===== src/rtl/mixcol_seq_if.sv =====
// Handshake bundle for the column-serial MixColumns engine: start side and result side.
interface mixcol_seq_if;
  logic         start_valid;
  logic         start_ready;
  logic         inv;
  logic [127:0] state_in;
  logic         out_valid;
  logic         out_ready;
  logic [127:0] state_out;
  logic         busy;

  modport master (
    output start_valid, inv, state_in, out_ready,
    input  start_ready, out_valid, state_out, busy
  );

  modport slave (
    input  start_valid, inv, state_in, out_ready,
    output start_ready, out_valid, state_out, busy
  );
endinterface


===== src/rtl/mixcol_seq.sv =====
// Column-serial AES MixColumns/InvMixColumns: COLS_PER_CYCLE lanes sweep the four
// state columns from a captured source register into a registered result.
module mixcol_lane (
  input  logic        inv,
  input  logic [31:0] col_i,
  output logic [31:0] col_o
);
  function automatic logic [7:0] xt(input logic [7:0] a);
    return {a[6:0], 1'b0} ^ {3'b000, a[7], a[7], 1'b0, a[7], a[7]};
  endfunction
  function automatic logic [7:0] gm2(input logic [7:0] a);
    return xt(a);
  endfunction
  function automatic logic [7:0] gm3(input logic [7:0] a);
    return xt(a) ^ a;
  endfunction
  function automatic logic [7:0] gm9(input logic [7:0] a);
    return xt(xt(xt(a))) ^ a;
  endfunction
  function automatic logic [7:0] gm11(input logic [7:0] a);
    return xt(xt(xt(a))) ^ xt(a) ^ a;
  endfunction
  function automatic logic [7:0] gm13(input logic [7:0] a);
    return xt(xt(xt(a))) ^ xt(xt(a)) ^ a;
  endfunction
  function automatic logic [7:0] gm14(input logic [7:0] a);
    return xt(xt(xt(a))) ^ xt(xt(a)) ^ xt(a);
  endfunction

  logic [7:0] a [4];

  // Every output row is the row-0 equation with the input column rotated by r.
  always_comb begin
    col_o = '0;
    for (int r = 0; r < 4; r++) a[r] = col_i[31-8*r -: 8];
    for (int r = 0; r < 4; r++) begin
      if (inv)
        col_o[31-8*r -: 8] = gm14(a[r]) ^ gm11(a[(r+1)%4]) ^ gm13(a[(r+2)%4]) ^ gm9(a[(r+3)%4]);
      else
        col_o[31-8*r -: 8] = gm2(a[r]) ^ gm3(a[(r+1)%4]) ^ a[(r+2)%4] ^ a[(r+3)%4];
    end
  end
endmodule

module mixcol_seq #(
  parameter int COLS_PER_CYCLE = 1
) (
  input  logic         clk,
  input  logic         reset,
  mixcol_seq_if.slave  bus
);
  if (COLS_PER_CYCLE != 1 && COLS_PER_CYCLE != 2 && COLS_PER_CYCLE != 4) begin : g_bad_cols
    $error("mixcol_seq: COLS_PER_CYCLE must be 1, 2 or 4");
  end

  localparam logic [1:0] LAST = 2'(4 - COLS_PER_CYCLE);
  localparam logic [1:0] STEP = 2'(COLS_PER_CYCLE);

  typedef enum logic [1:0] {IDLE, BUSY, DONE} state_t;

  state_t       state_q, state_d;
  logic [1:0]   cnt_q, cnt_d;
  logic [127:0] src_q, src_d;
  logic [127:0] out_q, out_d;
  logic         inv_q, inv_d;

  logic [3:0][31:0] src_cols, out_cols;
  logic [COLS_PER_CYCLE-1:0][31:0] lane_in, lane_out;

  // Column c sits at src_cols[3-c]; the 2-bit index wraps naturally.
  always_comb begin
    src_cols = src_q;
    for (int k = 0; k < COLS_PER_CYCLE; k++)
      lane_in[k] = src_cols[2'd3 - (cnt_q + 2'(k))];
  end

  for (genvar k = 0; k < COLS_PER_CYCLE; k++) begin : g_lane
    mixcol_lane u_lane (
      .inv   (inv_q),
      .col_i (lane_in[k]),
      .col_o (lane_out[k])
    );
  end

  always_comb begin
    state_d  = state_q;
    cnt_d    = cnt_q;
    src_d    = src_q;
    inv_d    = inv_q;
    out_d    = out_q;
    out_cols = out_q;
    case (state_q)
      IDLE: if (bus.start_valid) begin
        src_d   = bus.state_in;
        inv_d   = bus.inv;
        cnt_d   = '0;
        state_d = BUSY;
      end
      BUSY: begin
        for (int k = 0; k < COLS_PER_CYCLE; k++)
          out_cols[2'd3 - (cnt_q + 2'(k))] = lane_out[k];
        out_d = out_cols;
        if (cnt_q == LAST) begin
          cnt_d   = '0;
          state_d = DONE;
        end else begin
          cnt_d = cnt_q + STEP;
        end
      end
      DONE: if (bus.out_ready) state_d = IDLE;
      default: state_d = IDLE;
    endcase
  end

  always_ff @(posedge clk or posedge reset) begin
    if (reset) begin
      state_q <= IDLE;
      cnt_q   <= '0;
      src_q   <= '0;
      out_q   <= '0;
      inv_q   <= 1'b0;
    end else begin
      state_q <= state_d;
      cnt_q   <= cnt_d;
      src_q   <= src_d;
      out_q   <= out_d;
      inv_q   <= inv_d;
    end
  end

  assign bus.start_ready = (state_q == IDLE);
  assign bus.out_valid   = (state_q == DONE);
  assign bus.busy        = (state_q != IDLE);
  assign bus.state_out   = out_q;
endmodule


===== src/flat_wrapper.sv =====
// flat-port wrapper written by rule: the top's interface ports become plain ports
module mixcol_seq_flat 
#(
  parameter int COLS_PER_CYCLE = 1
)
  (clk, reset, bus_start_valid, bus_inv, bus_state_in, bus_out_ready, bus_start_ready, bus_out_valid, bus_state_out, bus_busy);
  mixcol_seq_if bus_i ();
  input  logic clk;
  input  logic reset;
  input wire logic [$bits(bus_i.start_valid)-1:0] bus_start_valid;
  input wire logic [$bits(bus_i.inv)-1:0] bus_inv;
  input wire logic [$bits(bus_i.state_in)-1:0] bus_state_in;
  input wire logic [$bits(bus_i.out_ready)-1:0] bus_out_ready;
  output wire logic [$bits(bus_i.start_ready)-1:0] bus_start_ready;
  output wire logic [$bits(bus_i.out_valid)-1:0] bus_out_valid;
  output wire logic [$bits(bus_i.state_out)-1:0] bus_state_out;
  output wire logic [$bits(bus_i.busy)-1:0] bus_busy;
  assign bus_i.start_valid = bus_start_valid;
  assign bus_i.inv = bus_inv;
  assign bus_i.state_in = bus_state_in;
  assign bus_i.out_ready = bus_out_ready;
  assign bus_start_ready = bus_i.start_ready;
  assign bus_out_valid = bus_i.out_valid;
  assign bus_state_out = bus_i.state_out;
  assign bus_busy = bus_i.busy;
  mixcol_seq #(.COLS_PER_CYCLE(COLS_PER_CYCLE)) u_core (.clk(clk), .reset(reset), .bus(bus_i));
endmodule

===== config.mk =====
export PLATFORM = asap7
export DESIGN_NAME = mixcol_seq_flat
export DESIGN_NICKNAME = d
export VERILOG_FILES = /design/src/rtl/mixcol_seq_if.sv /design/src/rtl/mixcol_seq.sv /design/src/flat_wrapper.sv
export SDC_FILE = /design/constraint.sdc
export NUM_CORES = 1
export LEC_CHECK = 0
export ABC_AREA = 1
export BUFFER_PORTS_ARGS = -buffer_cell BUFx2_ASAP7_75t_R
export CAP_MARGIN = 20
export CORE_MARGIN = 1
export CORE_UTILIZATION = 30
export CORNER = TC
export CTS_CLUSTER_DIAMETER = 40
export DETAILED_ROUTE_END_ITERATION = 10
export GPL_TIMING_DRIVEN = 0
export SYNTH_ARGS = -nofsm -noshare
export SYNTH_HDL_FRONTEND = slang
export SYNTH_SLANG_ARGS = --single-unit

===== constraint.sdc =====
# times in ps, capacitances in fF
create_clock -name clk -period 930 [get_ports clk]
set_clock_uncertainty 20 [all_clocks]
set_input_delay 46.5 -clock clk [delete_from_list [all_inputs] [get_ports clk]]
set_output_delay 46.5 -clock clk [all_outputs]
set_load 2 [all_outputs]

After elaboration in Yosys (flattened, before gate mapping)
Cells that the tools add are included.
Storage, ports and cells
  bits in registers: 261
  bits of input ports: 133
  output and inout bits: 131
  word-level logic and storage cells: 102
Operators by class
  add/sub/neg operators: 2
  magnitude comparators: 2
  eq/ne operators: 6
  muxes and demuxes: 16
  bitwise logic cells: 64
  reductions and logical operators: 7
Operators by type and width (count)
  8-bit XOR: 52
  128-bit bitwise mux: 1
  8-bit by 5-bit XOR with 8-bit output: 12
  32-bit binary-select mux with 2-bit select: 1
  32-bit demux with 2-bit select: 1
  32-bit two-way mux: 2
  8-bit two-way mux: 4
  2-bit two-way mux: 5
  2-bit case mux with 3 select lines: 1
  2-bit equality test (second input constant): 2
  2-bit inequality test (second input constant): 2
  2-bit case mux with 2 select lines: 1
  2-bit AND reduction: 2
  2-bit nonzero test: 2
  2-bit by 3-bit < comparator with 1-bit output (second input constant): 1
  3-bit AND reduction: 1
  2-bit by 1-bit adder with 2-bit output (second input constant): 1
  2-bit by 1-bit equality test with 1-bit output (second input constant): 1
  2-bit by 1-bit greater-or-equal comparator with 1-bit output (second input constant): 1
  2-bit zero test: 1
  2-bit by 1-bit inequality test with 1-bit output (second input constant): 1
  2-bit subtractor (first input constant): 1
  1-bit logical AND: 1

Logic depth before layout (Yosys ltp)
Gate-level depths: netlist (run 1).
  depth after elaboration: 13
  gate-level depth with buffers: 18

Hierarchy
A second synthesis (run 1) with hierarchy kept.
Second synthesis, totals
  cell total of the unflattened synthesis: 1868
  area, all modules: 266.960 um^2
By module, submodules not included
  mixcol_seq: instances 1, cells an instance 1344, area an instance 196.363 um^2, seq. area each 98.940 um^2
  mixcol_lane: instances 1, cells an instance 524, area an instance 70.596 um^2, seq. area each 0.000 um^2

Least setup slack after synthesis (run 1)
OpenSTA, ideal clock, no wires.
  path type: register to register
  start point: register u_core.cnt_q[1]
  end point: register u_core.out_q[107], in the netlist u_core.bus.state_out[107]
  data arrival time: 435.1 ps
  data required time: 884.3 ps
  slack: 449.2 ps
  cell stages (with the launch flop): 16
  cells stage by stage: DFFASRHQNx1 BUFx12f INVx4 NOR2x2 INVx2 BUFx3 OAI22x1 AO21x1 BUFx2 XOR2x2 XNOR2x2 XOR2x2 XOR2x2 XOR2x2 AOI21x1 AOI21x1
On the way
  cells in the longest elaborated chain, start to end: 13
  elaborated cells on any way between the ends: 36
  classes of those cells: add/sub: 1; order compare: 2; mux: 6; bitwise: 26; reduce/logical: 1
RTL lines
  start, declared: RTL line mixcol_seq.sv:62  | logic [1:0] cnt_q, cnt_d;
  start signal, assigned: RTL line mixcol_seq.sv:124  | cnt_q <= cnt_d;
  2-bit subtractor *: RTL line mixcol_seq.sv:74, mixcol_seq.sv:101
  32-bit binary-select mux with 2-bit select: RTL line mixcol_seq.sv:74  | lane_in[k] = src_cols[2'd3 - (cnt_q + 2'(k))];
  32-bit two-way mux (not written as such): RTL line mixcol_seq.sv:74
  8-bit by 5-bit XOR with 8-bit output (3 in series): RTL line mixcol_seq.sv:9  | return {a[6:0], 1'b0} ^ {3'b000, a[7], a[7], 1'b0, a[7], a[7]};
  8-bit XOR (on tied branches) (2 in series): RTL line mixcol_seq.sv:27, mixcol_seq.sv:21
  8-bit XOR (3 in series): RTL line mixcol_seq.sv:38  | col_o[31-8*r -: 8] = gm14(a[r]) ^ gm11(a[(r+1)%4]) ^ gm13(a[(r+2)%4]) ^ gm9(a[(r+3)%4]);
  8-bit two-way mux: RTL line mixcol_seq.sv:37  | if (inv)
  128-bit bitwise mux *: RTL line mixcol_seq.sv:101  | out_cols[2'd3 - (cnt_q + 2'(k))] = lane_out[k];
  end signal, assigned: RTL line mixcol_seq.sv:126  | out_q <= out_d;
  end, declared: RTL line mixcol_seq.sv:64  | logic [127:0] out_q, out_d;
Mark *: on every way between the ends. The rest lies on a longest branch, timed or not. The select of a mux whose other input is x is not followed.
A chain may end at the register's enable or synchronous reset.

Worst setup path after layout (run 1)
  start point: register u_core.cnt_q[1]
  end point: register u_core.out_q[83], in the netlist u_core.bus.state_out[83]
Same word-level chain as after synthesis.

==> qor.txt, run 1 <==
run status: complete, no violations
vias in the first global route: 17400
worst hold path class: primary input to flip-flop
max-slew violation total from the final report: 0
# H-tree levels: 1
DR vias: 19100
CP most frequent cell: AOI21x1
Vert. Die Dim: 30.9 um
full die area: 952 um2
Syn Inst Count: 1714
CP arrival: 598 ps
max cap viols: 0
drt total wl: 7.07 mm
post-DR vias/cell: 6.52
share of cells above drive strength 1: 43.6%
final critical-path required period: 553 ps
FILL cells: 3861
max incr delay on CP: 68 ps
final setup fails: 0
RSZ-0062 raised after global routing: no
critical path, cell by cell: BUFx12f > BUFx3 > AOI21x1 > OAI21x1 > NAND2x1 > INVx1 > XOR2x2 > XNOR2x2 > XOR2x1 > XOR2x2 > OR2x2 > AOI21x1 > AOI21x1
Total Routing Usage GR: 8.79%
Core Area: 824 um2
Nets: 2791
Worst-Skew Late Latency: 90 ps
worst rel slew slack: 57.7%
Fmax: 1.81 GHz
Hold Violations, Final: 0
IO buf count: 263
HPWL after DPL: 5.48 mm
commonest non-fill, non-tap cell in the layout: BUFx2
crit path max fanout: 10
global-route wire length before repair: 10.5 mm
Tcrit/Tclk final: 59.5%
CP endpoint kind: flip-flop
Multi-input gate area: 134 um2
syn avg cell area: 0.146 um2
DR WL/cell: 2.41 um
Post-CTS Resized: 0
total I/O pin count: 264
commonest cells after routing, fill and taps aside: BUFx2, NOR2x1, DFFASRHQNx1, TIEHIx1, XOR2x2
final core occ: 39.5%
n_diodes: 0
TritonCTS clock tree: built
synth warn: 1
clock slew at reported path FFs: 18 ps
drt initial violations: 295
FF+latch count, synth: 261
Congestion Overflow GR: 0
CP Class: flip-flop to flip-flop
Critical Path RT: 974 ps
CTS buffer count: 17
drt drc: 0
clk sinks: 261
CP max-delay cell: DFFASRHQNx1
measured slew at the worst slew-check pin: 135 ps
FF+latch area: 98.9 um2
Seq/Total Area, Yosys: 39.6%
critical path launch point type: flip-flop
Synth-to-Final Area Change: 30.3%
drt pass-1 iters: 4
Post-Syn Area: 250 um2
largest net degree at the start of global routing: 60
post-route antenna net violation count: 0
Root Buffer: BUFx8
initial core utilization: 30.3%
Cell variety after synth: 36
row count: 106
RD Place Congestion: 0.574
CTS Buffer Depth: 3
Die Wd: 30.9 um
==> state kept, by name (all words and copies together), names as in the netlist <==
name,count
u_core.bus.state_out,128
u_core.cnt_q,2
u_core.inv_q,1
u_core.src_cols,128
u_core.state_q,2
==> Yosys cell counts, drive strengths merged <==
| cell | n | area (um2) |
|---|---|---|
| AO21 | 159 | 13.9 |
| NAND3 | 5 | 0.802 |
| DFFASRHQN | 261 | 98.9 |
| BUF | 89 | 7.87 |
| OR3 | 1 | 0.0875 |
| OAI21 | 44 | 5.13 |
| AOI22 | 17 | 2.48 |
| XNOR2 | 45 | 7.25 |
| NOR2 | 281 | 24.8 |
| OA22 | 11 | 1.60 |
| AO22 | 3 | 0.408 |
| AND3 | 5 | 0.437 |
| OR2 | 6 | 0.525 |
| NOR3 | 3 | 0.481 |
| XOR2 | 257 | 41.5 |
| AND2 | 19 | 1.72 |
| TIEHI | 1 | 0.0437 |
| INV | 213 | 9.45 |
| OA21 | 37 | 3.78 |
| NAND2 | 75 | 7.20 |
| AOI21 | 174 | 20.3 |
| OAI22 | 8 | 1.17 |
==> cell type report <==
| type | instances | area share (%) |
|---|---|---|
| sequential | 261 | 30.4 |
| tie | 261 | 3.51 |
| multi-input combinational | 1150 | 41.0 |
| clock buffer | 20 | 1.69 |
| inverter | 213 | 2.91 |
| tap | 266 | 2.38 |
| clock inverter | 9 | 0.251 |
| buffer | 89 | 2.42 |
| timing repair buffer | 665 | 15.4 |
==> final timing paths <==
kind | startpoint | slack (ps) | to | cells after the start
setup / recovery | u_core.cnt_q[1]$_DFFE_PP0P_ | 377 | u_core.bus.state_out[83]$_DFFE_PP0P_ | 13
hold / removal | bus_state_in[32] | 6 | u_core.src_cols[32]$_DFFE_PP0P_ | 5
setup reg to reg | u_core.cnt_q[1]$_DFFE_PP0P_ | 377 | u_core.bus.state_out[83]$_DFFE_PP0P_ | 13
hold reg to reg | u_core.bus.state_out[75]$_DFFE_PP0P_ | 50 | u_core.bus.state_out[75]$_DFFE_PP0P_ | 3
max in group asynchronous | reset | 762 | u_core.bus.state_out[111]$_DFFE_PP0P_ | 7
min in group asynchronous | reset | 17 | u_core.src_cols[78]$_DFFE_PP0P_ | 6
==> cells by family after synthesis <==
kind of cell	after synthesis	synth area share (%)
buffers and inverters	302	6.93
AOI/OAI and AO/OA	453	19.5
and+or+nand+nor	395	14.4
xor gates and xnor gates	302	19.5
DFF	261	39.6
other	1	0.0175
==> stage by stage <==
| stage | setup slack (ps) | instances | hold WS [ps] | instance area, um2 | TNS (ps) |
|---|---|---|---|---|---|
| after CTS | 384 | 2934 | 1.39 | 326 | 0 |
| after detailed placement | 382 | 2508 | 46.2 | 290 | 0 |
| final | 377 | 2934 | 6.48 | 326 | 0 |
| after global placement | -90.2 | 2503 | 49.9 | 288 | -19767 |
| after floorplan | 143 | 1974 | 34.4 | 261 | 0 |
| after global routing | 364 | 2934 | 3.70 | 326 | 0 |
==> critical path, delay by kind of cell, from the launching register on <==
family | cells | cell delay (ps)
XOR/XNOR | 4 | 167
buffers and inverters | 3 | 108
AO/OA/AOI/OAI | 4 | 86
AND/OR/NAND/NOR | 2 | 70
flip-flops | 1 | 68
==> what timing repair did <==
action	4_1_cts	5_1_grt
setup buffers	0	0
hold buffers	397	0
endpoints found under the hold margin	164	0
==> routing by layer <==
layer | track usage (%) | wire, um | vias up
M7 | 0 | 0 | -
M6 | 0 | 0 | 0
M5 | 1.03 | 120 | 0
M4 | 1.99 | 706 | 110
M3 | 17.7 | 3400 | 1225
M2 | 22.0 | 2840 | 10800
M1 | - | - | 6953
Power of run 1 is left out: the tool's default activity adds up to more than one toggle a clock period on the data nets, which glitch-free logic cannot reach.
==> inputs of run 2 (changes only) <==
==> constraint.sdc (replaced) <==
# times in ps, capacitances in fF
create_clock -name clk -period 490 [get_ports clk]
set_clock_uncertainty 20 [all_clocks]
set_input_delay 24.5 -clock clk [delete_from_list [all_inputs] [get_ports clk]]
set_output_delay 24.5 -clock clk [all_outputs]
set_load 2 [all_outputs]
==> run 2 against run 1 <==
Compared with the run above: the run now ends with negative setup slack unresolved; clock-buffer cell count rose by 3; critical path type unchanged; largest cell class unchanged; critical endpoint is now u_core.bus.state_out[11]$_DFFE_PP0P_; fmax rose by 10%; global-route usage rose by 0.84 points; utilization rose by 3.9 points.
==> qor.txt, run 2 (synthesis gave the netlist of run 1 again) <==
run status: finished with violations
failing checks: negative setup slack
RD Place Congestion: 0.582
measured slew at the worst slew-check pin: 202 ps
CTS buffer count: 16
Hold Violations, Final: 0
DR vias: 21300
TritonCTS clock tree: built
commonest cells after routing, fill and taps aside: BUFx2, NOR2x1, DFFASRHQNx1, TIEHIx1, XOR2x2
post-route antenna net violation count: 0
# H-tree levels: 1
drt initial violations: 335
commonest non-fill, non-tap cell in the layout: BUFx2
final setup fails: 76
critical path launch point type: flip-flop
worst rel slew slack: 36.8%
largest net degree at the start of global routing: 101
share of cells above drive strength 1: 51.0%
clock slew at reported path FFs: 19 ps
Congestion Overflow GR: 0
IO buf count: 263
vias in the first global route: 18900
Core Area: 824 um2
CTS Buffer Depth: 3
CP arrival: 546 ps
drt pass-1 iters: 4
Fmax: 1.99 GHz
DR WL/cell: 2.45 um
final core occ: 43.4%
row count: 106
Critical Path RT: 534 ps
global-route wire length before repair: 11.4 mm
CP max-delay cell: DFFASRHQNx1
Worst-Skew Late Latency: 90 ps
CP most frequent cell: XOR2x2
CP Class: flip-flop to flip-flop
HPWL after DPL: 5.48 mm
drt total wl: 8.04 mm
post-DR vias/cell: 6.50
n_diodes: 0
max incr delay on CP: 71 ps
critical path, cell by cell: BUFx6f > INVx6 > BUFx12f > BUFx6f > NOR2x1 > OAI21x1 > NAND2x2 > XOR2x2 > XNOR2x2 > XOR2x2 > XOR2x2 > XOR2x2 > AOI21x1 > AOI21x1
Nets: 3136
Root Buffer: BUFx8
buffer and inverter count on the worst path: 4
max cap viols: 0
Vert. Die Dim: 30.9 um
drt drc: 0
Tcrit/Tclk final: 102%
FILL cells: 3731
final worst slack: -11.8 ps
RSZ-0062 raised after global routing: yes
crit path max fanout: 10
CP delay by family, top: XOR/XNOR gates
CP endpoint kind: flip-flop
max-slew violation total from the final report: 0
Die Wd: 30.9 um
full die area: 952 um2
Synth-to-Final Area Change: 43.2%
initial core utilization: 30.3%
clk sinks: 261
total I/O pin count: 264
worst hold path class: primary input to flip-flop
final critical-path required period: 502 ps
Total Routing Usage GR: 9.63%
## run 2: changes by cell type in the layout (fill, tap and decap cells not counted), sizes merged
cell	previous run	this run
BUF	774	1123
INV	222	217
## run 2: tightest hold or removal path, stage by stage
cell and delay [ps]:
BUFx2 15, BUFx2 17, BUFx2 18, BUFx2 18, AO21x1 19, BUFx2 17
## run 2: path summary, 6_finish.rpt
kind | depth (start not counted) | slack, ps | endpoint | start
worst max-delay path | 14 | -12 | u_core.bus.state_out[11]$_DFFE_PP0P_ | u_core.cnt_q[0]$_DFFE_PP0P_
min in group asynchronous | 7 | 18 | u_core.bus.state_out[55]$_DFFE_PP0P_ | reset
worst max register to register | 14 | -12 | u_core.bus.state_out[11]$_DFFE_PP0P_ | u_core.cnt_q[0]$_DFFE_PP0P_
worst min-delay path | 6 | 5 | u_core.src_cols[43]$_DFFE_PP0P_ | bus_state_in[43]
max in group asynchronous | 8 | 302 | u_core.src_cols[1]$_DFFE_PP0P_ | reset
worst min register to register | 3 | 50 | u_core.bus.state_out[117]$_DFFE_PP0P_ | u_core.bus.state_out[117]$_DFFE_PP0P_
## run 2: layer usage
| metal | global-route usage [%] | share of wire (%) | vias up | routed length (um) |
|---|---|---|---|---|
| M3 | 20.3 | 51 | 1596 | 4080 |
| M5 | 1.09 | 1.9 | 0 | 155 |
| M7 | 0 | 0 | - | 0 |
| M1 | - | - | 7641 | - |
| M4 | 2.33 | 11 | 138 | 891 |
| M6 | 0 | 0 | 0 | 0 |
| M2 | 22.9 | 36 | 11900 | 2920 |
## run 2: through the flow
| stage | worst slack (ps) | cells | hold WS (ps) | area, um2 | TNS, ps |
|---|---|---|---|---|---|
| floorplan | 9.24 | 1974 | 12.4 | 261 | 0 |
| global placement | -56.3 | 2503 | 29.2 | 288 | -12042 |
| detailed placement | -55.6 | 2506 | 19.5 | 290 | -3154 |
| CTS | -4.58 | 3169 | -14.2 | 347 | -11.7 |
| global route | -22.8 | 3278 | 0.339 | 358 | -1293 |
| finish | -11.8 | 3278 | 4.71 | 358 | -398 |
## run 2: final cells by class
cell class	count	area, um2	share of cell area (%)
clock buffer	23	5.95	1.66
tap	266	7.76	2.17
timing repair buffer	1015	79.6	22.3
inverter	213	9.72	2.72
sequential	261	98.9	27.7
multi-input combinational	1150	135	37.7
buffer	85	8.97	2.51
clock inverter	4	0.321	0.0897
tie	261	11.4	3.19
## run 2: timing repair
action,CTS,global route
endpoints found under the setup margin,123,119
resized for setup,60,32
gates cloned,4,4
pin swaps,72,100
hold buffers,529,56
endpoints found under the hold margin,333,56
setup buffers,108,49
Power of run 2 is left out for the same reason.
==> inputs of run 3 (changes only) <==
--- a/config.mk
+++ b/config.mk
@@ -9,11 +9,13 @@
 export BUFFER_PORTS_ARGS = -buffer_cell BUFx2_ASAP7_75t_R
 export CAP_MARGIN = 20
 export CORE_MARGIN = 1
-export CORE_UTILIZATION = 30
+export CORE_UTILIZATION = 50
 export CORNER = TC
 export CTS_CLUSTER_DIAMETER = 40
 export DETAILED_ROUTE_END_ITERATION = 10
 export GPL_TIMING_DRIVEN = 0
+export PLACE_DENSITY = 0.75
+export SETUP_SLACK_MARGIN = 40.0
 export SYNTH_ARGS = -nofsm -noshare
 export SYNTH_HDL_FRONTEND = slang
 export SYNTH_SLANG_ARGS = --single-unit
==> run 3 against run 2 <==
Compared with the run above: hold slack got worse by 2.3 ps; flip-flop and latch count is the same; critical path depth grew 1; sequential share of layout area increased by 0.54 points; clock-buffer cell count shrank 1; utilization rose by 28 points; wire length shrank 0.75%; final area is 1.9% lower; final cell count is 4.5% lower; the flow still finishes with violations (negative setup slack); register-to-register slack worse by 3 ps; fmax shrank 0.64%; non-clock buffer count fell by 43.
==> qor.txt, run 3 (synthesis gave the netlist of run 1 again) <==
row count: 82
Congestion Overflow GR: 0
DR vias: 21900
CP endpoint kind: flip-flop
commonest cells after routing, fill and taps aside: BUFx2, NOR2x1, DFFASRHQNx1, TIEHIx1, XOR2x2
final critical-path required period: 505 ps
Critical Path RT: 534 ps
source of the worst hold timing path: bus_state_in[122]
drt total wl: 7.98 mm
n_diodes: 0
drt initial violations: 400
Worst-Skew Late Latency: 91 ps
Routed M4 length: 1.19 mm
crit path max fanout: 7
Tcrit/Tclk final: 103%
# H-tree levels: 1
final setup fails: 66
RD Place Congestion: 0.616
Fmax: 1.98 GHz
initial core utilization: 50.6%
FILL cells: 1896
r2r worst-path depth: 15
drt drc: 0
run status: finished with violations
Synth-to-Final Area Change: 40.4%
DRT M2 WL: 2.30 mm
IO buf count: 263
WHS Endpoint: u_core.src_cols[122]$_DFFE_PP0P_
post-DR vias/cell: 6.99
share of cells above drive strength 1: 50.3%
non-filler cells, final: 3131
reg2reg setup slack: -15 ps
Core Area: 494 um2
vias in the first global route: 19600
Hold Violations, Final: 0
worst hold path class: primary input to flip-flop
full die area: 593 um2
Vert. Die Dim: 24.4 um
global-route wire length before repair: 11.3 mm
Placed Instances: 2403
max cap viols: 0
post-route antenna net violation count: 0
CTS Buffer Depth: 3
M3 WL: 4.18 mm
CTS buffer count: 15
RSZ-0062 raised after global routing: yes
Worst R2R End: u_core.bus.state_out[11]$_DFFE_PP0P_
drt pass-1 iters: 4
Root Buffer: BUFx8
HPWL after DPL: 4.90 mm
WHS Path Cells: 6
DR WL/cell: 2.55 um
Die Wd: 24.4 um
largest net degree at the start of global routing: 108
CP arrival: 549 ps
failing checks: negative setup slack
pre-CTS setup slack: -41.8 ps
total negative setup slack: -340 ps
total I/O pin count: 264
clk sinks: 261
clock slew at reported path FFs: 22 ps
worst rel slew slack: 33.4%
worst reg2reg path startpoint: u_core.cnt_q[1]$_DFFE_PP0P_
max-slew violation total from the final report: 0
Nets: 3092
critical path launch point type: flip-flop
TritonCTS clock tree: built
Total Routing Usage GR: 15.4%
measured slew at the worst slew-check pin: 213 ps
CP Class: flip-flop to flip-flop
commonest non-fill, non-tap cell in the layout: BUFx2
final worst slack: -15.0 ps
==> run 3: cell count changes in the layout (fill, tap and decap cells not counted), moves of 5 or more <==
cell	previous run	this run
BUFx2	912	856
BUFx3	129	139
BUFx6f	37	43
BUFx8	4	9
INVx1	204	199
INVx2	3	8
==> run 3: repair_timing <==
item / CTS / global route
setup buffers: 131 / 37
pin swaps: 112 / 83
setup endpoints to repair: 128 / 128
endpoints found under the hold margin: 218 / 17
hold buffers: 513 / 17
gates cloned: 3 / 2
==> run 3: critical path: stages, from the launching register on <==
cell	delay, ps
DFFASRHQNx1	61
BUFx12	33
INVx8	11
NOR2x2	18
INVx3	17
BUFx6f	23
OAI22x1	14
AO21x1	29
BUFx6f	22
XOR2x2	41
XNOR2x2	41
XOR2x2	34
XOR2x2	27
XOR2x2	33
AOI21x1	26
AOI21x1	18
==> run 3: through the flow <==
step | cell area, um2 | hold WS [ps] | util [%]
6_report | 351 | 2.44 | 71.1
5_1_grt | 351 | -0.0495 | 71.1
4_1_cts | 344 | -12.1 | 69.7
3_5_place_dp | 287 | 29.2 | 58.1
3_3_place_gp | 286 | 29.1 | 57.9
2_1_floorplan | 262 | 12.4 | -
==> run 3: metal layers <==
metal  vias to the layer above  GRT usage (%)  share of wire, %
M1                        7551              -                 -
M2                       11700           33.1                29
M3                        2344           34.6                52
M4                         295           3.34                15
M5                           2           3.49               3.8
M6                           0              0                 0
M7                           -         0.0284                 0
==> run 3: how the worst max path moves through the flow <==
stage	slack [ps]	start	end	cells past startpoint
finish	-15	u_core.cnt_q[1]$_DFFE_PP0P_	u_core.bus.state_out[11]$_DFFE_PP0P_	15
global route	-18	u_core.cnt_q[1]$_DFFE_PP0P_	u_core.bus.state_out[11]$_DFFE_PP0P_	15
CTS	2	u_core.cnt_q[1]$_DFFE_PP0P_	u_core.bus.state_out[34]$_DFFE_PP0P_	15
detailed placement	-42	u_core.cnt_q[1]$_DFFE_PP0P_	u_core.bus.state_out[83]$_DFFE_PP0P_	14
global placement	-45	reset	u_core.bus.state_out[50]$_DFFE_PP0P_	2
floorplan	14	u_core.cnt_q[1]$_DFFE_PP0P_	u_core.bus.state_out[19]$_DFFE_PP0P_	14
==> run 3: area by class of cell <==
| class | instances | area [um2] | area share [%] |
|---|---|---|---|
| multi-input cells | 1150 | 135 | 38.4 |
| flip-flops and latches | 261 | 98.9 | 28.2 |
| repair buffers | 968 | 76.1 | 21.7 |
| tie cells | 261 | 11.4 | 3.25 |
| inverters | 213 | 9.80 | 2.79 |
| plain buffers | 89 | 9.29 | 2.65 |
| clock buffers | 22 | 5.39 | 1.54 |
| well taps | 164 | 4.78 | 1.36 |
| clock inverters | 3 | 0.292 | 0.0831 |
Power of run 3 is left out for the same reason.
